The PDK used here is IHP SG13G2 with a modified .lib file: the timing, capacitance and power values were changed, while the .lef, .gds and wire RC files are unchanged. All results below are for the modified .lib, and differ from what the original PDK gives.

<file path="config.mk">
export PLATFORM = ihp-sg13g2
export DESIGN_NAME = ps2_scan_decoder
export DESIGN_NICKNAME = d
export VERILOG_FILES = /design/src/rtl/ps2_scan_decoder.sv
export SDC_FILE = /design/constraint.sdc
export NUM_CORES = 1
export LEC_CHECK = 0
export BUFFER_PORTS_ARGS = -buffer_cell sg13g2_buf_4
export CAP_MARGIN = 20
export CORE_MARGIN = 22
export CORE_UTILIZATION = 40
export CTS_BUF_LIST = sg13g2_buf_16
export CTS_CLUSTER_DIAMETER = 60
export DETAILED_ROUTE_END_ITERATION = 6
export GPL_TIMING_DRIVEN = 0
export LIB_FILES = /design/modified/sg13g2_stdcell_typ_1p20V_25C.lib
export REMOVE_ABC_BUFFERS = 1
export SYNTH_ARGS = -nofsm -noshare
export SYNTH_HDL_FRONTEND = slang
export SYNTH_SLANG_ARGS = --single-unit
</file>
<file path="constraint.sdc">
create_clock -name clk -period 3.2 [get_ports clk]
set_input_delay 0.16 -clock clk [delete_from_list [all_inputs] [get_ports clk]]
set_output_delay 0.16 -clock clk [all_outputs]
set_load 0.005 [all_outputs]
</file>
<file path="src/rtl/ps2_scan_decoder.sv">
// ps2_scan_decoder
// ----------------
// Sits after the PS/2 receiver. It takes one Set-2 scan-code byte per
// strobe and folds the prefix sequences into single key events:
//   E0 xx        extended make      -> {ext=1, brk=0, code}
//   F0 xx        break              -> {ext=0, brk=1, code}
//   E0 F0 xx     extended break     -> {ext=1, brk=1, code}
//   E1 + 7 bytes Pause              -> {ext=0, brk=0, 8'hE1}
// Finished events go into a small FIFO that the consumer pops.
// A byte flagged with a receiver error is thrown away, and any prefix
// sequence that was in progress is abandoned.
//
// Optional build macro:
//   PS2_DEC_TYPEMATIC_FILTER_EN - when defined, a make event that repeats
//   the most recent make (typematic auto-repeat) is not queued. The held
//   value is forgotten on the matching break, on an error byte and on rst.
//   Pause events are never filtered.
//
// Ports:
//   clk        system clock, everything on the rising edge
//   rst        synchronous active-high reset
//   byte_in    received scan-code byte, sampled when byte_valid=1
//   byte_valid one-cycle strobe marking byte_in as new
//   byte_err   receiver parity/stop error, qualified by byte_valid
//   ev_data    head event {ext, brk, code}; zero while the FIFO is empty
//   ev_valid   FIFO is non-empty
//   ev_ready   consumer pop, only acts while ev_valid=1
//   ev_count   number of queued events
//   overflow   sticky flag: an event was dropped because the FIFO was full
//
// Parameter:
//   DEPTH      event FIFO depth, power of two, at least 2

module ps2_scan_decoder #(
  parameter int DEPTH = 8
) (
  input  logic                     clk,
  input  logic                     rst,
  input  logic [7:0]               byte_in,
  input  logic                     byte_valid,
  input  logic                     byte_err,
  output logic [9:0]               ev_data,
  output logic                     ev_valid,
  input  logic                     ev_ready,
  output logic [$clog2(DEPTH):0]   ev_count,
  output logic                     overflow
);

  localparam int AW = $clog2(DEPTH);
  localparam logic [AW:0] FULL_COUNT = (AW + 1)'(DEPTH);

  localparam logic [7:0] BYTE_EXT   = 8'hE0;
  localparam logic [7:0] BYTE_BRK   = 8'hF0;
  localparam logic [7:0] BYTE_PAUSE = 8'hE1;

  // The Pause sequence is E1 followed by seven more bytes.
  localparam logic [2:0] PAUSE_TAIL = 3'd7;

  typedef enum logic [2:0] {
    S_IDLE,
    S_EXT,
    S_BRK,
    S_EXT_BRK,
    S_PAUSE
  } state_t;

  state_t      state;
  state_t      next_state;
  logic [2:0]  skip;
  logic [2:0]  next_skip;

  logic        emit;
  logic        emit_ext;
  logic        emit_brk;
  logic [7:0]  emit_code;
  logic        push_req;

  logic        good_byte;
  logic        err_byte;

  assign good_byte = byte_valid & ~byte_err;
  assign err_byte  = byte_valid &  byte_err;

  // ---------------------------------------------------------------------
  // Decoder state register and Pause skip counter.
  // ---------------------------------------------------------------------
  always_ff @(posedge clk) begin
    if (rst) begin
      state <= S_IDLE;
      skip  <= '0;
    end else begin
      state <= next_state;
      skip  <= next_skip;
    end
  end

  // ---------------------------------------------------------------------
  // Next-state and event decode. Only strobed bytes move the FSM.
  // IDLE, BRK and EXT_BRK share one branch: in BRK/EXT_BRK a prefix byte
  // restarts the sequence exactly as it would from IDLE, and a plain byte
  // completes an event whose flags depend on which of the three we are in.
  // In EXT a second E0 is absorbed and every non-F0 byte completes an
  // extended make, including E1.
  // ---------------------------------------------------------------------
  always_comb begin
    next_state = state;
    next_skip  = skip;
    emit       = 1'b0;
    emit_ext   = 1'b0;
    emit_brk   = 1'b0;
    emit_code  = byte_in;

    if (err_byte) begin
      next_state = S_IDLE;
      next_skip  = '0;
    end else if (good_byte) begin
      unique case (state)
        S_IDLE, S_BRK, S_EXT_BRK: begin
          if (byte_in == BYTE_EXT) begin
            next_state = S_EXT;
          end else if (byte_in == BYTE_BRK) begin
            next_state = S_BRK;
          end else if (byte_in == BYTE_PAUSE) begin
            next_state = S_PAUSE;
            next_skip  = PAUSE_TAIL;
          end else begin
            emit       = 1'b1;
            emit_ext   = (state == S_EXT_BRK);
            emit_brk   = (state != S_IDLE);
            next_state = S_IDLE;
          end
        end

        S_EXT: begin
          if (byte_in == BYTE_BRK) begin
            next_state = S_EXT_BRK;
          end else if (byte_in == BYTE_EXT) begin
            next_state = S_EXT;
          end else begin
            emit       = 1'b1;
            emit_ext   = 1'b1;
            next_state = S_IDLE;
          end
        end

        S_PAUSE: begin
          // Tail bytes are counted, never interpreted.
          next_skip = skip - 3'd1;
          if (skip == 3'd1) begin
            emit       = 1'b1;
            emit_code  = BYTE_PAUSE;
            next_state = S_IDLE;
          end
        end

        default: begin
          next_state = S_IDLE;
          next_skip  = '0;
        end
      endcase
    end
  end

`ifdef PS2_DEC_TYPEMATIC_FILTER_EN
  // ---------------------------------------------------------------------
  // Typematic filter. last_make holds {ext, code} of the latest make.
  // A Pause event is recognised by being emitted from the PAUSE state;
  // it neither gets filtered nor updates the held value.
  // ---------------------------------------------------------------------
  logic [8:0] last_make;
  logic       last_valid;
  logic       is_pause_ev;
  logic       same_key;

  assign is_pause_ev = (state == S_PAUSE);
  assign same_key    = last_valid && (last_make == {emit_ext, emit_code});

  always_comb begin
    push_req = emit;
    if (emit && !is_pause_ev && !emit_brk && same_key) begin
      push_req = 1'b0;
    end
  end

  always_ff @(posedge clk) begin
    if (rst) begin
      last_make  <= '0;
      last_valid <= 1'b0;
    end else if (err_byte) begin
      last_valid <= 1'b0;
    end else if (emit && !is_pause_ev) begin
      if (!emit_brk) begin
        last_make  <= {emit_ext, emit_code};
        last_valid <= 1'b1;
      end else if (same_key) begin
        last_valid <= 1'b0;
      end
    end
  end
`else
  assign push_req = emit;
`endif

  // ---------------------------------------------------------------------
  // Event FIFO. A pop on the same cycle as a push into a full FIFO frees
  // the slot, so both go through and the count stays at DEPTH. Pops are
  // qualified by ev_valid, so a push into an empty FIFO always lands.
  // ---------------------------------------------------------------------
  logic [9:0]    mem [DEPTH];
  logic [AW-1:0] wr_ptr;
  logic [AW-1:0] rd_ptr;
  logic [AW:0]   count;
  logic          full;
  logic          do_push;
  logic          do_pop;

  assign full    = (count == FULL_COUNT);
  assign do_pop  = ev_valid & ev_ready;
  assign do_push = push_req & (~full | do_pop);

  // Storage carries no reset; ev_data is masked while the FIFO is empty.
  always_ff @(posedge clk) begin
    if (do_push) begin
      mem[wr_ptr] <= {emit_ext, emit_brk, emit_code};
    end
  end

  // Pointers are AW bits wide, so they wrap modulo DEPTH on their own.
  always_ff @(posedge clk) begin
    if (rst) begin
      wr_ptr   <= '0;
      rd_ptr   <= '0;
      count    <= '0;
      overflow <= 1'b0;
    end else begin
      if (do_push) begin
        wr_ptr <= wr_ptr + 1'b1;
      end
      if (do_pop) begin
        rd_ptr <= rd_ptr + 1'b1;
      end
      unique case ({do_push, do_pop})
        2'b10:   count <= count + 1'b1;
        2'b01:   count <= count - 1'b1;
        default: count <= count;
      endcase
      if (push_req && !do_push) begin
        overflow <= 1'b1;
      end
    end
  end

  assign ev_valid = (count != '0);
  assign ev_count = count;
  assign ev_data  = ev_valid ? mem[rd_ptr] : 10'd0;

endmodule

</file>
<file path="ihp-sg13g2_excerpts/config.mk">
# Some lines of ihp-sg13g2/config.mk
# A value set with ?= is a default, which the design's own settings replace.
export DONT_USE_CELLS += \
sg13g2_lgcp_1 \
sg13g2_sighold \
sg13g2_slgcp_1 \
sg13g2_dfrbp_2
export IO_PLACER_V ?= Metal2
export IO_PLACER_H ?= Metal3
export CORE_MARGIN ?= 17.5
export PLACE_DENSITY ?= 0.65
export MIN_ROUTING_LAYER    ?= Metal2
export MAX_ROUTING_LAYER    ?= Metal5
</file>
<file path="ihp-sg13g2_excerpts/tech.lef">
# Some lines of ihp-sg13g2/lef/sg13g2_tech.lef
LAYER Metal1
  TYPE ROUTING ;
  DIRECTION HORIZONTAL ;
  PITCH 0.42 ;
  WIDTH 0.16 ;
END Metal1
LAYER Metal2
  TYPE ROUTING ;
  DIRECTION VERTICAL ;
  PITCH 0.48 ;
  WIDTH 0.20 ;
END Metal2
LAYER Metal3
  TYPE ROUTING ;
  DIRECTION HORIZONTAL ;
  PITCH 0.42 ;
  WIDTH 0.20 ;
END Metal3
LAYER Metal4
  TYPE ROUTING ;
  DIRECTION VERTICAL ;
  PITCH 0.48 ;
  WIDTH 0.20 ;
END Metal4
LAYER Metal5
  TYPE ROUTING ;
  DIRECTION HORIZONTAL ;
  PITCH 0.42 ;
  WIDTH 0.20 ;
END Metal5
# Some lines of ihp-sg13g2/lef/sg13g2_stdcell.lef
SITE CoreSite
  CLASS CORE ;
  SIZE 0.48 BY 3.78 ;
END CoreSite
</file>
<file path="ihp-sg13g2_excerpts/setRC.tcl">
# Some lines of ihp-sg13g2/setRC.tcl
# kohm/um and pF/um, for estimates until the routed wires are extracted.
set_layer_rc -layer Metal2 -resistance 2.53519E-03 -capacitance 1.69121E-04
set_layer_rc -layer Metal3 -resistance 1.54329E-03 -capacitance 1.82832E-04
set_layer_rc -layer Metal4 -resistance 6.31424E-04 -capacitance 1.66454E-04
set_layer_rc -layer Metal5 -resistance 6.84051E-04 -capacitance 8.57431E-05
set_wire_rc -signal -resistance 2.07259E-03 -capacitance 1.73072E-04
set_wire_rc -clock -resistance 2.48603E-03 -capacitance 1.44812E-04
</file>
<file path="ihp-sg13g2_excerpts/modified/cells.lib">
/* modified .lib (not the original values) */
/* An excerpt, not the whole library; the values are the modified ones that the flow read. It holds,
   for a selection of cell families, the type with the most instances after synthesis of run 1. Some
   cells of the worst setup path after synthesis of run 1 are included. Delay tables are given for
   some arcs of that path, cut to the rows and columns near its slews and loads. Where several
   tables fit an arc's edges, the slowest sets its delay; tables that set no delay on this path are
   left out. Further tables are examples, with their first few index points only. Everything else is
   left out. */
/* /design/modified/sg13g2_stdcell_typ_1p20V_25C.lib (modified) */
library (sg13g2_stdcell_typ_1p20V_25C) {
  delay_model : table_lookup;
  capacitive_load_unit (1,pf);
  leakage_power_unit : "1pW";
  time_unit : "1ns";
  voltage_unit : "1V";
  input_threshold_pct_fall : 50;
  input_threshold_pct_rise : 50;
  nom_voltage : 1.2;
  output_threshold_pct_fall : 50;
  output_threshold_pct_rise : 50;
  slew_lower_threshold_pct_fall : 20;
  slew_lower_threshold_pct_rise : 20;
  slew_upper_threshold_pct_fall : 80;
  slew_upper_threshold_pct_rise : 80;
  power_lut_template (POWER_7x7ds1) {
    variable_1 : input_transition_time;
    variable_2 : total_output_net_capacitance;
  }
  lu_table_template (TIMING_DELAY_7x7ds1) {
    variable_1 : input_net_transition;
    variable_2 : total_output_net_capacitance;
  }
  power_lut_template (passive_POWER_7x1ds1) {
    variable_1 : input_transition_time;
  }
  cell (sg13g2_a21oi_1) {
    area : 9.072;
    cell_leakage_power : 201.48;
    pin (Y) {
      direction : "output";
      function : "!((A1*A2)+B1)";
      internal_power () {
        related_pin : "B1";
        rise_power (POWER_7x7ds1) {
          index_1 ("0.0186, 0.0966");
          index_2 ("0.001, 0.0234");
          values ( \
            "0.00209454, 0.00251245", \
            "0.00203902, 0.00228001" \
          );
        }
      }
    }
    pin (A1) {
      direction : "input";
      capacitance : 0.00382768;
    }
    pin (A2) {
      direction : "input";
      capacitance : 0.00387285;
    }
    pin (B1) {
      direction : "input";
      capacitance : 0.00365543;
    }
  }
  cell (sg13g2_a221oi_1) {
    area : 14.5152;
    pin (Y) {
      direction : "output";
      function : "!((A1*A2)+(B1*B2)+C1)";
      timing () {
        related_pin : "C1";
        timing_sense : negative_unate;
        timing_type : combinational;
        when : "(!A1 * !A2 * B1 * !B2)";
        cell_fall (TIMING_DELAY_7x7ds1) {
          index_1 ("0.0186, 0.0966");
          index_2 ("0.001, 0.0234");
          values ( \
            "0.0329676, 0.100423", \
            "0.0658225, 0.161447" \
          );
        }
      }
    }
    pin (A1) {
      direction : "input";
      capacitance : 0.00376752;
    }
    pin (A2) {
      direction : "input";
      capacitance : 0.00381314;
    }
    pin (B1) {
      direction : "input";
      capacitance : 0.00371415;
    }
    pin (B2) {
      direction : "input";
      capacitance : 0.00383615;
    }
    pin (C1) {
      direction : "input";
      capacitance : 0.00362699;
    }
  }
  cell (sg13g2_and2_1) {
    area : 9.072;
    cell_leakage_power : 140.362;
    pin (X) {
      direction : "output";
      function : "(A*B)";
    }
    pin (A) {
      direction : "input";
      capacitance : 0.00233916;
    }
    pin (B) {
      direction : "input";
      capacitance : 0.00233323;
    }
  }
  cell (sg13g2_and3_1) {
    area : 12.7008;
    pin (X) {
      direction : "output";
      function : "(A*B*C)";
      timing () {
        related_pin : "C";
        timing_sense : positive_unate;
        timing_type : combinational;
        cell_rise (TIMING_DELAY_7x7ds1) {
          index_1 ("0.174, 0.3294");
          index_2 ("0.001, 0.0234");
          values ( \
            "0.169585, 0.255575", \
            "0.204773, 0.29408" \
          );
        }
      }
    }
    pin (A) {
      direction : "input";
      capacitance : 0.00233286;
    }
    pin (B) {
      direction : "input";
      capacitance : 0.00231326;
    }
    pin (C) {
      direction : "input";
      capacitance : 0.00232068;
    }
  }
  cell (sg13g2_buf_1) {
    area : 7.2576;
    cell_leakage_power : 152.237;
    pin (X) {
      direction : "output";
      function : "A";
    }
    pin (A) {
      direction : "input";
      capacitance : 0.00321401;
    }
  }
  cell (sg13g2_buf_8) {
    area : 23.5872;
    pin (X) {
      direction : "output";
      function : "A";
      timing () {
        related_pin : "A";
        timing_sense : positive_unate;
        timing_type : combinational;
        cell_rise (TIMING_DELAY_7x7ds1) {
          index_1 ("0.0966, 0.174, 0.3294");
          index_2 ("0.001, 0.1872");
          values ( \
            "0.138644, 0.248189", \
            "0.175048, 0.287499", \
            "0.227689, 0.346745" \
          );
        }
      }
    }
    pin (A) {
      direction : "input";
      capacitance : 0.0121634;
    }
  }
  cell (sg13g2_dfrbpq_1) {
    area : 48.9888;
    cell_leakage_power : 1041.45;
    pin (Q) {
      direction : "output";
      function : "IQ";
      timing () {
        related_pin : "CLK";
        timing_sense : non_unate;
        timing_type : rising_edge;
        cell_fall (TIMING_DELAY_7x7ds1) {
          index_1 ("0.0186, 0.0966, 0.174");
          index_2 ("0.001, 0.0234");
          values ( \
            "0.180513, 0.244668", \
            "0.224516, 0.288818", \
            "0.254097, 0.318365" \
          );
        }
      }
    }
    pin (CLK) {
      direction : "input";
      capacitance : 0.00368367;
      internal_power () {
        rise_power (passive_POWER_7x1ds1) {
          index_1 ("0.0186, 0.0966, 0.174");
          values ( \
            "0.0130352, 0.0125794, 0.0126105" \
          );
        }
      }
    }
    pin (D) {
      direction : "input";
      capacitance : 0.00188809;
    }
    pin (RESET_B) {
      direction : "input";
      capacitance : 0.00676526;
    }
    ff (IQ,IQN) {
      clear : "RESET_B'";
      clocked_on : "CLK";
      next_state : "D";
    }
  }
  cell (sg13g2_inv_1) {
    area : 5.4432;
    cell_leakage_power : 81.9042;
    pin (Y) {
      direction : "output";
      function : "!(A)";
      timing () {
        related_pin : "A";
        timing_sense : negative_unate;
        timing_type : combinational;
        cell_rise (TIMING_DELAY_7x7ds1) {
          index_1 ("0.0186, 0.0966, 0.174");
          index_2 ("0.001, 0.0234");
          values ( \
            "0.0213873, 0.0882928", \
            "0.0414267, 0.132474", \
            "0.0514377, 0.167471" \
          );
        }
      }
    }
    pin (A) {
      direction : "input";
      capacitance : 0.0030395;
    }
  }
  cell (sg13g2_mux2_1) {
    area : 18.144;
    cell_leakage_power : 307.924;
    pin (X) {
      direction : "output";
      function : "(!S*A0)+(S*A1)";
      timing () {
        related_pin : "S";
        timing_sense : negative_unate;
        timing_type : combinational;
        when : "(A0 * !A1)";
        cell_fall (TIMING_DELAY_7x7ds1) {
          index_1 ("0.0186, 0.0966");
          index_2 ("0.001, 0.0234, 0.039");
          values ( \
            "0.203752, 0.300885, 0.353992", \
            "0.252828, 0.349856, 0.403142" \
          );
        }
      }
      internal_power () {
        related_pin : "S";
        rise_power (POWER_7x7ds1) {
          index_1 ("0.0186, 0.0966, 0.174");
          index_2 ("0.001, 0.0234");
          values ( \
            "0.0103475, 0.0107814", \
            "0.0102434, 0.0106553", \
            "0.0102078, 0.010539" \
          );
        }
      }
    }
    pin (A0) {
      direction : "input";
      capacitance : 0.00289177;
    }
    pin (A1) {
      direction : "input";
      capacitance : 0.00299999;
    }
    pin (S) {
      direction : "input";
      capacitance : 0.00525232;
    }
  }
  cell (sg13g2_nand2_1) {
    area : 7.2576;
    cell_leakage_power : 147.055;
    pin (Y) {
      direction : "output";
      function : "!(A*B)";
      timing () {
        related_pin : "A";
        timing_sense : negative_unate;
        timing_type : combinational;
        cell_rise (TIMING_DELAY_7x7ds1) {
          index_1 ("0.0186, 0.0966, 0.174");
          index_2 ("0.001, 0.0234");
          values ( \
            "0.0338498, 0.129422", \
            "0.0651213, 0.192974", \
            "0.0807272, 0.243329" \
          );
        }
      }
    }
    pin (A) {
      direction : "input";
      capacitance : 0.00346312;
    }
    pin (B) {
      direction : "input";
      capacitance : 0.00357374;
    }
  }
  cell (sg13g2_nor2_1) {
    area : 7.2576;
    cell_leakage_power : 133.507;
    pin (Y) {
      direction : "output";
      function : "!(A+B)";
    }
    pin (A) {
      direction : "input";
      capacitance : 0.00370963;
    }
    pin (B) {
      direction : "input";
      capacitance : 0.00356125;
    }
  }
  cell (sg13g2_nor4_1) {
    area : 10.8864;
    pin (Y) {
      direction : "output";
      function : "!(A+B+C+D)";
      timing () {
        related_pin : "A";
        timing_sense : negative_unate;
        timing_type : combinational;
        cell_rise (TIMING_DELAY_7x7ds1) {
          index_1 ("0.0186, 0.0966");
          index_2 ("0.001, 0.0234, 0.039");
          values ( \
            "0.14252, 0.4706, 0.696143", \
            "0.173628, 0.502668, 0.728781" \
          );
        }
      }
    }
    pin (A) {
      direction : "input";
      capacitance : 0.00364383;
    }
    pin (B) {
      direction : "input";
      capacitance : 0.00366366;
    }
    pin (C) {
      direction : "input";
      capacitance : 0.00362624;
    }
    pin (D) {
      direction : "input";
      capacitance : 0.00345576;
    }
  }
  cell (sg13g2_o21ai_1) {
    area : 9.072;
    cell_leakage_power : 187.427;
    pin (Y) {
      direction : "output";
      function : "!((A1+A2)*B1)";
      timing () {
        related_pin : "A1";
        timing_sense : negative_unate;
        timing_type : combinational;
        cell_rise (TIMING_DELAY_7x7ds1) {
          index_1 ("0.0186, 0.0966, 0.174");
          index_2 ("0.001, 0.0234, 0.039");
          values ( \
            "0.122988, 0.411474, 0.609011", \
            "0.175441, 0.471099, 0.669156", \
            "0.209547, 0.522128, 0.72091" \
          );
        }
      }
    }
    pin (A1) {
      direction : "input";
      capacitance : 0.00340527;
    }
    pin (A2) {
      direction : "input";
      capacitance : 0.00337401;
    }
    pin (B1) {
      direction : "input";
      capacitance : 0.00324173;
    }
  }
  cell (sg13g2_or3_1) {
    area : 12.7008;
    cell_leakage_power : 128.019;
    pin (X) {
      direction : "output";
      function : "(A+B+C)";
      timing () {
        related_pin : "A";
        timing_sense : positive_unate;
        timing_type : combinational;
        cell_rise (TIMING_DELAY_7x7ds1) {
          index_1 ("0.0186, 0.0966, 0.174");
          index_2 ("0.001, 0.0234, 0.039");
          values ( \
            "0.0761766, 0.155992, 0.20757", \
            "0.124422, 0.204703, 0.256233", \
            "0.157222, 0.238792, 0.290278" \
          );
        }
      }
    }
    pin (A) {
      direction : "input";
      capacitance : 0.00236075;
    }
    pin (B) {
      direction : "input";
      capacitance : 0.00230014;
    }
    pin (C) {
      direction : "input";
      capacitance : 0.0021868;
    }
  }
  cell (sg13g2_tiehi) {
    area : 7.2576;
    cell_leakage_power : 85.9378;
    pin (L_HI) {
      direction : "output";
      function : "1";
    }
  }
  cell (sg13g2_xnor2_1) {
    area : 14.5152;
    cell_leakage_power : 280.464;
    pin (Y) {
      direction : "output";
      function : "!(A^B)";
      timing () {
        related_pin : "A";
        timing_sense : non_unate;
        timing_type : combinational;
        cell_rise (TIMING_DELAY_7x7ds1) {
          index_1 ("0.0186, 0.0966");
          index_2 ("0.001, 0.0234, 0.039");
          values ( \
            "0.084314, 0.288943, 0.428338", \
            "0.127004, 0.338804, 0.478762" \
          );
        }
      }
    }
    pin (A) {
      direction : "input";
      capacitance : 0.00657749;
    }
    pin (B) {
      direction : "input";
      capacitance : 0.00595332;
    }
  }
}
</file>
# results with the modified .lib
## Cells and area after synthesis of run 1, for the excerpt's cell types

Instances and area:

| cell type | count | area of all instances (µm²) |
|---|---|---|
| dfrbpq_1 | 100 | 4898.9 |
| mux2_1 | 86 | 1560.4 |
| nand2_1 | 23 | 166.9 |
| a21oi_1 | 21 | 190.5 |
| buf_1 | 16 | 116.1 |
| nor2_1 | 14 | 101.6 |
| buf_8 | 10 | 235.9 |
| inv_1 | 9 | 49.0 |
| and2_1 | 6 | 54.4 |
| o21ai_1 | 5 | 45.4 |
| a221oi_1 | 4 | 58.1 |
| or3_1 | 4 | 50.8 |
| nor4_1 | 4 | 43.5 |
| xnor2_1 | 2 | 29.0 |
| and3_1 | 2 | 25.4 |
| tiehi | 1 | 7.3 |
| other types (16) | 90 | 1598.5 |
| all cells | 397 | 9231.7 |

## Worst setup path after synthesis of run 1, arc by arc

Ideal clock, no wire load.

- Path kind: flip-flop to flip-flop
- Launch clock arrival: 0.0000 ns

Arc by arc:

| cell type | pins | transitions | slew at the input (ns) | output load (pF) | arc delay (ns) |
|---|---|---|---|---|---|
| dfrbpq_1 | CLK to Q | rise to fall | 0.0000 | 0.0120 | 0.2014 |
| buf_8 | A to X | fall to fall | 0.0537 | 0.0268 | 0.1316 |
| nor4_1 | A to Y | fall to rise | 0.0396 | 0.0061 | 0.2255 |
| and3_1 | C to X | rise to rise | 0.2045 | 0.0037 | 0.1870 |
| a221oi_1 | C1 to Y | rise to fall | 0.0427 | 0.0156 | 0.0929 |
| buf_8 | A to X | fall to fall | 0.1942 | 0.0713 | 0.2307 |
| nor4_2 | B to Y | fall to rise | 0.0708 | 0.0124 | 0.2359 |
| buf_8 | A to X | rise to rise | 0.2212 | 0.0530 | 0.2230 |
| mux2_1 | S to X | rise to fall | 0.0706 | 0.0019 | 0.2404 |

- Arrival time: 1.7684 ns
- Data required time: 3.0457 ns
- Slack: 1.2773 ns

# results with the modified .lib
==> impl_metrics.csv, run 1 <==
group,metric,value,unit
run_status,status,"finished with violations",
run_status,violations,"max-fanout violations",
finish,fin_nets,557,
drt,vias_per_cell,5.872,
sta,slew_headroom,73.23,%
die,die_height,195.9,microns
drt,ant_nets,0,
sta,final-hold-violation-count,0,
finish,drive_above_1_share,11.91,%
setup_path,critPathKind,"flop to flop",
logic_synthesis,syn_inst,397,
drt,routed_wl,15700,microns
sta,setup_violations,0,
die,core,0.02293,sq mm
drt,drcViolationCount,0,
logic_synthesis,yosysUniqueCellTypes,32,
sta,fin_crit_sh,93.18,%
logic_synthesis,ys_seq_area_share,53.07,%
die,die-area,0.03838,sq mm
sta,fmax,335.4,MHz
finish,n_antenna_cell,0,
clock_network,clock_latency,0.40,ns
clock_network,cts.sinks,100,
drt,dr.pass1.iters,4,
sta,clock_skew,0.005793,ns
grt,grt_util_all_layers,5.694,%
clock_network,clk_pin_slew,0.05,ns
die,tap_cells,0,
logic_synthesis,yosysWarningCount,1,
power,total_power,4.070,mW
setup_path,required,3.44,ns
power,vdd_ir_drop_max,4.193,mV
sta,tightest_slew,0.6713,ns
power,switching_share,18.14,%
setup_path,arrival,3.22,ns
die,die_x,195.9,microns
sta,slew_violations,0,
sta,drv_fanout,1,
die,num_rows,40,
setup_path,cp_max_fo,8,
clock_network,h-tree-depth,4,
die,io_pins,29,
job,maxCapViolations,0,
power,internal-power,3.330,mW
grt,antenna_found_initial,0,
sta,fin_tns_setup,0,ns
grt,grt.overflow.total,0,
logic_synthesis,postSynthAreaPerCell,23.25,sq um
grt,grt_pass1_wl,24690,microns
power,p_sw,0.7382,mW
placement,io_buffer_count,28,
power,total_leakage_power,1220,nW
logic_synthesis,synth_comb_area_leader,"multiplexers",
logic_synthesis,synthesis.area,0.009232,sq mm
drt,route.metal4.wl,344,microns
power,pwr-share-comb,11.7,%
grt,grt_max_degree,17,
drt,metal3_length,7367,microns
placement,place_congestion,0.5007,
logic_synthesis,synthXorXnorAreaFrac,0.6289,%
drt,wl_metal2,7989,microns
grt,grt_pass1_vias,3623,
logic_synthesis,muxShareOfSynthArea,25.16,%
drt,route.vias.total,3253,
drt,drt-initial-drc-count,157,
clock_network,cts_tree,"built",
hold_path,holdCritPathClass,"primary input to flop",
power,pwr-share-clk,31.9,%
logic_synthesis,ys_ff_latch,100,
setup_path,worstSetupEndpointType,"flop",
clock_network,cts_inserted_buffers,17,
setup_path,cp-start-kind,"flop",
finish,finish.utilization,48.54,%
clock_network,cts_max_path_buffers,2,
drt,avgRoutedWirePerCell,28.34,microns
finish,area_growth,20.58,%
logic_synthesis,synth_compound_area_share,4.442,%
power,seq_power_share,56.4,%
die,start_util,40.25,%
sta,post-route-min-period,2.982,ns
clock_network,root_buffer,"buf_16",
placement,hpwl,11490,microns
power,p_per_area,365.6,mW/mm^2
logic_synthesis,yosys.area_share.simple,11.48,%
[power groups by stage]
stage,logic (mW),registers [mW],clock network [mW]
finish,0.475,2.30,1.30
global route,0.520,2.31,1.36
CTS,0.479,2.30,1.32
detailed placement,0.474,2.32,0
global placement,0.432,2.35,0
floorplan,0.305,2.32,0
[Yosys cell counts, drive strengths merged]
master	n	share of area (%)
tiehi	1	0.079
nor2	14	1.1
and2	6	0.59
mux4	20	8.3
or3	4	0.55
dfrbpq	100	53
nor2b	4	0.39
nand2b	20	2.0
nand2	23	1.8
xnor2	2	0.31
or2	3	0.29
a21oi	22	2.2
o21ai	5	0.49
a21o	8	1.1
nor4	13	2.6
xor2	2	0.31
and3	2	0.28
inv	9	0.53
nand3	6	0.59
a221oi	4	0.63
nand3b	2	0.28
buf	33	4.6
mux2	86	17
nor3	6	0.67
or4	2	0.31
[worst max-delay path, cell delays in order (launching register included)]
cell	delay, ns
dfrbpq_1	0.23
buf_1	0.26
and2_1	0.19
and3_1	0.15
a221oi_1	0.07
buf_1	0.33
buf_1	0.28
buf_2	0.28
nor4_2	0.46
buf_8	0.31
mux2_1	0.26
[what timing repair did]
item	CTS	global route
hold endpoints to repair	3	0
endpoints found under the setup margin	56	56
pin swaps	0	3
cloned	0	0
hold buffers	1	0
resized for setup	11	10
setup buffers	0	3
[worst paths after layout]
kind / startpoint / end / slack (ns) / depth (start not counted)
min reg2reg: overflow$_SDFFE_PP0P_ / overflow$_SDFFE_PP0P_ / 0.38 / 2
min: byte_in[4] / state[1]$_SDFFE_PP0P_ / 0.09 / 3
max: state[2]$_SDFFE_PP0P_ / mem[3][0]$_DFFE_PP_ / 0.22 / 10
max reg2reg: state[2]$_SDFFE_PP0P_ / mem[3][0]$_DFFE_PP_ / 0.22 / 10
[per-stage QoR]
| stage | hold slack (ns) | std cells | setup slack (ns) | cell area [sq um] |
|---|---|---|---|---|
| after floorplan | 0.2271 | 463 | -0.04074 | 9524 |
| after global routing | 0.08435 | 554 | -0.003487 | 11130 |
| after global placement | 0.3670 | 491 | -1.314 | 9930 |
| final | 0.08674 | 554 | 0.2182 | 11130 |
| after CTS | 0.06626 | 551 | 0.007012 | 11040 |
| after detailed placement | 0.3667 | 521 | -0.4245 | 10150 |
[cells in the final DEF (no fill, tap or decap), types with 4 or more instances in the layout]
| cell | n |
|---|---|
| dfrbpq_1 | 100 |
| tiehi | 100 |
| mux2_1 | 86 |
| buf_4 | 30 |
| buf_1 | 25 |
| nand2_1 | 23 |
| inv_1 | 21 |
| a21oi_1 | 21 |
| mux4_1 | 20 |
| nand2b_1 | 19 |
| buf_16 | 17 |
| nor2_1 | 14 |
| nor4_2 | 10 |
| a21o_1 | 8 |
| and2_1 | 6 |
| nand3_1 | 6 |
| nor3_1 | 5 |
| o21ai_1 | 5 |
| buf_8 | 5 |
| nor2b_1 | 4 |
| or3_1 | 4 |
| a221oi_1 | 4 |
[per-layer routing]
layer   track usage [%]  vias to the layer above  part of all wire, %
Metal4           0.1622                        0                  2.2
Metal5                0                        -                    0
Metal3            9.831                       42                   47
Metal1                -                     1738                    -
Metal2            13.14                     1473                   51
[registers in the layout, indices dropped and copies added, names as in the netlist, named ones only]
register and count:
ev_count 4, wr_ptr 3, mem 80, overflow 1
state 3, skip 3, rd_ptr 3
[layout make-up]
cell class,instances,area (sq um)
fillers,1253,11800
repair buffers,62,760.2
tie cells,100,725.8
clock inverters,12,65.32
multi-input cells,254,3861
clock buffers,17,771.1
inverters,9,48.99
flip-flops and latches,100,4899
[cells by family (layout without fill, tap and decap cells)]
| family | Yosys count | after routing |
|---|---|---|
| muxes | 106 | 106 |
| and+or+nand+nor | 105 | 105 |
| buffers and inverters | 42 | 100 |
| DFF | 100 | 100 |
| xor gates and xnor gates | 4 | 4 |
| AOI/OAI and AO/OA | 39 | 39 |
| other | 1 | 100 |
Power figures use the tool's default switching activity.
==> inputs of run 2 (changes only) <==
Settings changed: BUFFER_PORTS_ARGS -buffer_cell sg13g2_buf_4 to unset, DONT_BUFFER_PORTS set to 1.
# results with the modified .lib
==> run 2 against run 1 <==
Largest cell class unchanged. Non-clock buffer count shrank 25. Wire length grew 1.5%. Sequential power is essentially flat. The flow still finishes with violations (max-fanout violations). Clock skew grew 0.014 ns. Clock power is essentially flat. Critical path type unchanged. Register-to-register slack gained 0.04 ns.
==> impl_metrics.csv, run 2 (synthesized netlist as in run 1, its figures left out) <==
group,metric,value,unit
run_status,status,"finished with violations",
run_status,violations,"max-fanout violations",
sta,final-hold-violation-count,0,
sta,fmax,339.6,MHz
sta,post-route-min-period,2.945,ns
sta,clock_skew,0.02017,ns
grt,grt_util_all_layers,5.666,%
grt,grt_max_degree,17,
finish,largest_reg_flops,80,
drt,drcViolationCount,0,
drt,ant_nets,0,
placement,hpwl,11580,microns
drt,route.vias.total,3160,
job,maxCapViolations,0,
setup_path,worstSetupEndpointType,"flop",
sta,tightest_slew,0.7049,ns
die,tap_cells,0,
sta,drv_fanout,1,
sta,grt_setup_unrepaired,"no",
drt,avgRoutedWirePerCell,30.13,microns
sta,slew_violations,0,
die,die-area,0.03838,sq mm
placement,io_buffer_count,0,
finish,drive_above_1_share,7.372,%
die,io_pins,29,
setup_path,cp_max_fo,8,
hold_path,min_from,"byte_in[0]",
sta,timing.hold.ws,0.04188,ns
hold_path,min_path_cells,3,
finish,fin_nets,532,
hold_path,holdPathEnd,"state[1]$_SDFFE_PP0P_",
drt,routed_wl,15940,microns
setup_path,arrival,3.18,ns
drt,vias_per_cell,5.974,
power,vdd_ir_drop_max,2.925,mV
setup_path,critPathKind,"flop to flop",
grt,grt_pass1_wl,24090,microns
power,total_leakage_power,1245,nW
finish,regMostFlops,"mem",
die,start_util,40.25,%
sta,setup_violations,0,
finish,n_antenna_cell,0,
finish,layout_common_cells,"100 x dfrbpq_1, 100 x tiehi, 86 x mux2_1",
clock_network,cts_inserted_buffers,17,
clock_network,clock_latency,0.40,ns
die,core,0.02293,sq mm
setup_path,reg2reg_depth,10,
sta,fin_crit_sh,92.02,%
grt,grt.overflow.total,0,
clock_network,cts.sinks,100,
setup_path,cp-start-kind,"flop",
clock_network,cts_max_path_buffers,2,
drt,drt-initial-drc-count,136,
die,die_x,195.9,microns
setup_path,rrSetupSlack,0.26,ns
setup_path,r2r-start,"state[2]$_SDFFE_PP0P_",
die,die_height,195.9,microns
finish,area_growth,16.53,%
clock_network,root_buffer,"buf_16",
finish,finish.utilization,46.91,%
setup_path,regToRegEndpoint,"mem[6][0]$_DFFE_PP_",
hold_path,holdCritPathClass,"primary input to flop",
die,num_rows,40,
drt,dr.pass1.iters,4,
clock_network,clk_pin_slew,0.05,ns
finish,fillers,1271,
grt,grt_pass1_vias,3387,
sta,slew_headroom,71.89,%
clock_network,cts_tree,"built",
clock_network,h-tree-depth,4,
power,p_per_area,372.5,mW/mm^2
placement,place_congestion,0.5006,
setup_path,required,3.44,ns
grt,antenna_found_initial,0,
-- run 2: worst max-delay path by stage --
stage,from,to,cells past startpoint
5_1_grt,state[2]$_SDFFE_PP0P_,mem[3][0]$_DFFE_PP_,10
3_3_place_gp,byte_err,mem[2][3]$_DFFE_PP_,5
3_5_place_dp,state[2]$_SDFFE_PP0P_,mem[2][8]$_DFFE_PP_,10
2_1_floorplan,state[1]$_SDFFE_PP0P_,mem[2][0]$_DFFE_PP_,5
6_report,state[2]$_SDFFE_PP0P_,mem[6][0]$_DFFE_PP_,10
4_1_cts,state[2]$_SDFFE_PP0P_,mem[4][9]$_DFFE_PP_,10
-- run 2: metrics by stage --
stage / cell area, sq um / cells / total power [mW] / worst slack [ns] / setup TNS (ns)
final: 10760 / 529 / 4.007 / 0.2552 / 0
after global routing: 10760 / 529 / 4.119 / 0.03582 / 0
after CTS: 10670 / 522 / 4.029 / 0.01022 / 0
after detailed placement: 9712 / 489 / 2.735 / -0.3190 / -8.944
after global placement: 9524 / 463 / 2.715 / -1.286 / -54.64
after floorplan: 9524 / 463 / 2.628 / -0.04074 / -0.4074
-- run 2: repair_timing --
item                                    CTS  global route
endpoints found under the setup margin   56            57
pin swaps                                 3             5
hold endpoints to repair                 16             0
resized for setup                        13             7
hold buffers                              4             0
setup buffers                             0             5
-- run 2: cell type report --
type                       count  area, sq um  area share [%]
clock inverter                12        65.32          0.6072
multi-input combinational    254         3861           35.89
timing repair buffer          37        386.5           3.593
inverter                       9        48.99          0.4554
sequential                   100         4899           45.54
clock buffer                  17        771.1           7.168
tie                          100        725.8           6.746
-- run 2: routing by layer --
metal	track usage (%)	wire (microns)	part of all wire, %	up-vias
Metal5	0	0	0	-
Metal4	0	119	0.75	0
Metal3	9.581	7369	46	35
Metal1	-	-	-	1677
Metal2	13.50	8449	53	1448
-- run 2: power breakdown --
part,switching (mW),internal (mW)
logic,0.180,0.226
clock network,0.478,0.818
registers,0.0681,2.24
-- run 2: critical path, cell delays in order (launching register included) --
cell and delay, ns:
dfrbpq_1 0.24, buf_1 0.26, and2_1 0.19, and3_1 0.15, a221oi_1 0.07, buf_1 0.33
buf_1 0.28, buf_2 0.29, nor4_2 0.43, buf_8 0.31, mux2_1 0.26
==> inputs of run 3 (changes only) <==
Settings changed: CORE_UTILIZATION 40 to 60, PLACE_DENSITY set to 0.79.
# results with the modified .lib
==> run 3 against run 2 <==
Highest routed layer unchanged. Worst setup slack worse by 0.094 ns. Clock power about the same. Power fell by 0.20%. Cell count down 1.1%. Sequential power about the same. The flow still finishes with violations (max-fanout violations). Global-route usage grew 2.0 points.
==> impl_metrics.csv, run 3 (synthesized netlist as in run 1, its figures left out) <==
group,metric,value,unit
drt,dr.pass1.iters,4,
placement,place_congestion,0.4829,
finish,regMostFlops,"mem",
clock_network,h-tree-depth,4,
finish,fin_cells,523,
grt,grt_pass1_vias,3367,
grt,grt.overflow.total,0,
die,tap_cells,0,
sta,post-route-min-period,3.039,ns
drt,route.metal4.wl,375,microns
setup_path,cp_max_fo,8,
grt,grt_util_all_layers,7.704,%
die,io_pins,29,
sta,slew_headroom,73.38,%
drt,ant_nets,0,
placement,dp_cells,489,
clock_network,cts_max_path_buffers,2,
finish,largest_reg_flops,80,
sta,final-hold-violation-count,0,
finish,area_growth,15.19,%
power,pwr-share-clk,32.2,%
finish,layout_common_cells,"100 x dfrbpq_1, 100 x tiehi, 86 x mux2_1",
finish,n_antenna_cell,0,
die,die_height,168.0,microns
sta,drv_fanout,1,
sta,clock_skew,0.009600,ns
sta,grt_setup_unrepaired,"no",
power,p_per_area,376.0,mW/mm^2
job,maxCapViolations,0,
sta,fin_crit_sh,94.96,%
setup_path,reg2reg_depth,8,
drt,drcViolationCount,0,
hold_path,min_path_cells,2,
drt,vias_per_cell,6.189,
drt,metal3_length,6462,microns
setup_path,arrival,3.28,ns
power,seq_power_share,57.7,%
placement,place_ws,-0.3623,ns
clock_network,clock_latency,0.39,ns
clock_network,cts.sinks,100,
clock_network,root_buffer,"buf_16",
drt,wl_metal2,8798,microns
drt,avgRoutedWirePerCell,29.90,microns
power,switching_share,18.04,%
sta,setup_ws,0.1614,ns
clock_network,cts_tree,"built",
drt,route.vias.total,3237,
die,start_util,61.63,%
setup_path,rrSetupSlack,0.16,ns
clock_network,cts_inserted_buffers,17,
run_status,status,"finished with violations",
sta,tightest_slew,0.6674,ns
finish,fin_nets,526,
drt,routed_wl,15640,microns
die,die_x,168.0,microns
finish,fillers,631,
placement,hpwl,11350,microns
placement,io_buffer_count,0,
hold_path,holdPathEnd,"ev_count[0]$_SDFFE_PP0P_",
power,vdd_ir_drop_max,5.553,mV
sta,setup_violations,0,
sta,fmax,329.1,MHz
setup_path,required,3.44,ns
run_status,violations,"max-fanout violations",
setup_path,critPathKind,"flop to flop",
grt,antenna_found_initial,0,
power,internal-power,3.277,mW
drt,drt-initial-drc-count,149,
grt,grt_pass1_wl,24080,microns
setup_path,r2r-start,"state[2]$_SDFFE_PP0P_",
power,p_sw,0.7215,mW
grt,grt_max_degree,17,
hold_path,holdCritPathClass,"primary input to flop",
die,die-area,0.02824,sq mm
setup_path,worstSetupEndpointType,"flop",
clock_network,clk_pin_slew,0.05,ns
hold_path,min_from,"ev_ready",
power,pwr-share-comb,10.0,%
setup_path,cp-start-kind,"flop",
setup_path,regToRegEndpoint,"mem[3][0]$_DFFE_PP_",
power,total_leakage_power,528.8,nW
die,core,0.01498,sq mm
die,num_rows,32,
sta,slew_violations,0,
finish,drive_above_1_share,6.883,%
run 3: changes by cell type in the layout (fill, tap and decap cells not counted):
cell and change:
buf_1 -2, buf_8 -3, buf_4 -4, dlygate4sd3_1 -1
buf_2 +4
run 3: power groups by stage:
stage,Clock [mW],Sequential (mW),Combinational [mW]
2_1_floorplan,0,2.32,0.305
3_3_place_gp,0,2.35,0.357
3_5_place_dp,0,2.34,0.394
4_1_cts,1.30,2.31,0.402
5_1_grt,1.34,2.32,0.434
6_report,1.29,2.31,0.401
run 3: worst max path at each step:
stage | from | end | cells after the start | slack (ns)
floorplan | state[1]$_SDFFE_PP0P_ | mem[2][0]$_DFFE_PP_ | 5 | -0.04
global placement | byte_err | mem[2][8]$_DFFE_PP_ | 5 | -0.98
detailed placement | byte_err | mem[2][5]$_DFFE_PP_ | 9 | -0.36
CTS | state[2]$_SDFFE_PP0P_ | mem[1][5]$_DFFE_PP_ | 8 | 0.02
global route | state[2]$_SDFFE_PP0P_ | mem[3][8]$_DFFE_PP_ | 8 | 0.003
finish | state[2]$_SDFFE_PP0P_ | mem[3][0]$_DFFE_PP_ | 8 | 0.16
run 3: metrics by stage:
step | power, mW | util [%] | TNS [ns] | hold WS (ns) | cell area (sq um)
2_1_floorplan | 2.628 | - | -0.4074 | 0.2271 | 9524
3_3_place_gp | 2.709 | 63.58 | -41.26 | 0.2411 | 9524
3_5_place_dp | 2.732 | 64.84 | -6.779 | 0.2400 | 9712
4_1_cts | 4.013 | 70.83 | 0 | 0.003992 | 10610
5_1_grt | 4.098 | 70.99 | 0 | 0.02496 | 10630
6_report | 3.999 | 70.99 | 0 | 0.02230 | 10630
run 3: metal layers:
layer	share of wire, %	track usage, %	up-vias
Metal2	56	20.58	1505
Metal4	2.4	0	0
Metal3	41	11.34	67
Metal5	0	0	-
Metal1	-	-	1665
run 3: worst max-delay path, cell delays in order, from the launching register on:
cell	delay (ns)
dfrbpq_1	0.22
buf_1	0.23
nor2_1	0.21
a221oi_1	0.31
buf_1	0.34
buf_1	0.35
nor4_2	0.38
buf_1	0.50
mux2_1	0.37
run 3: what timing repair did:
action,4_1_cts,5_1_grt
hold buffers,3,0
setup endpoints to repair,8,40
gates cloned,0,0
setup buffers,0,0
gates resized for setup,2,5
hold endpoints to repair,14,0
run 3: layout make-up:
cell class,count,area (sq um),area share (%)
tie cells,100,725.8,6.825
flip-flops and latches,100,4899,46.07
clock buffers,17,771.1,7.251
repair buffers,31,263.1,2.474
multi-input cells,254,3861,36.31
clock inverters,12,65.32,0.6142
inverters,9,48.99,0.4607
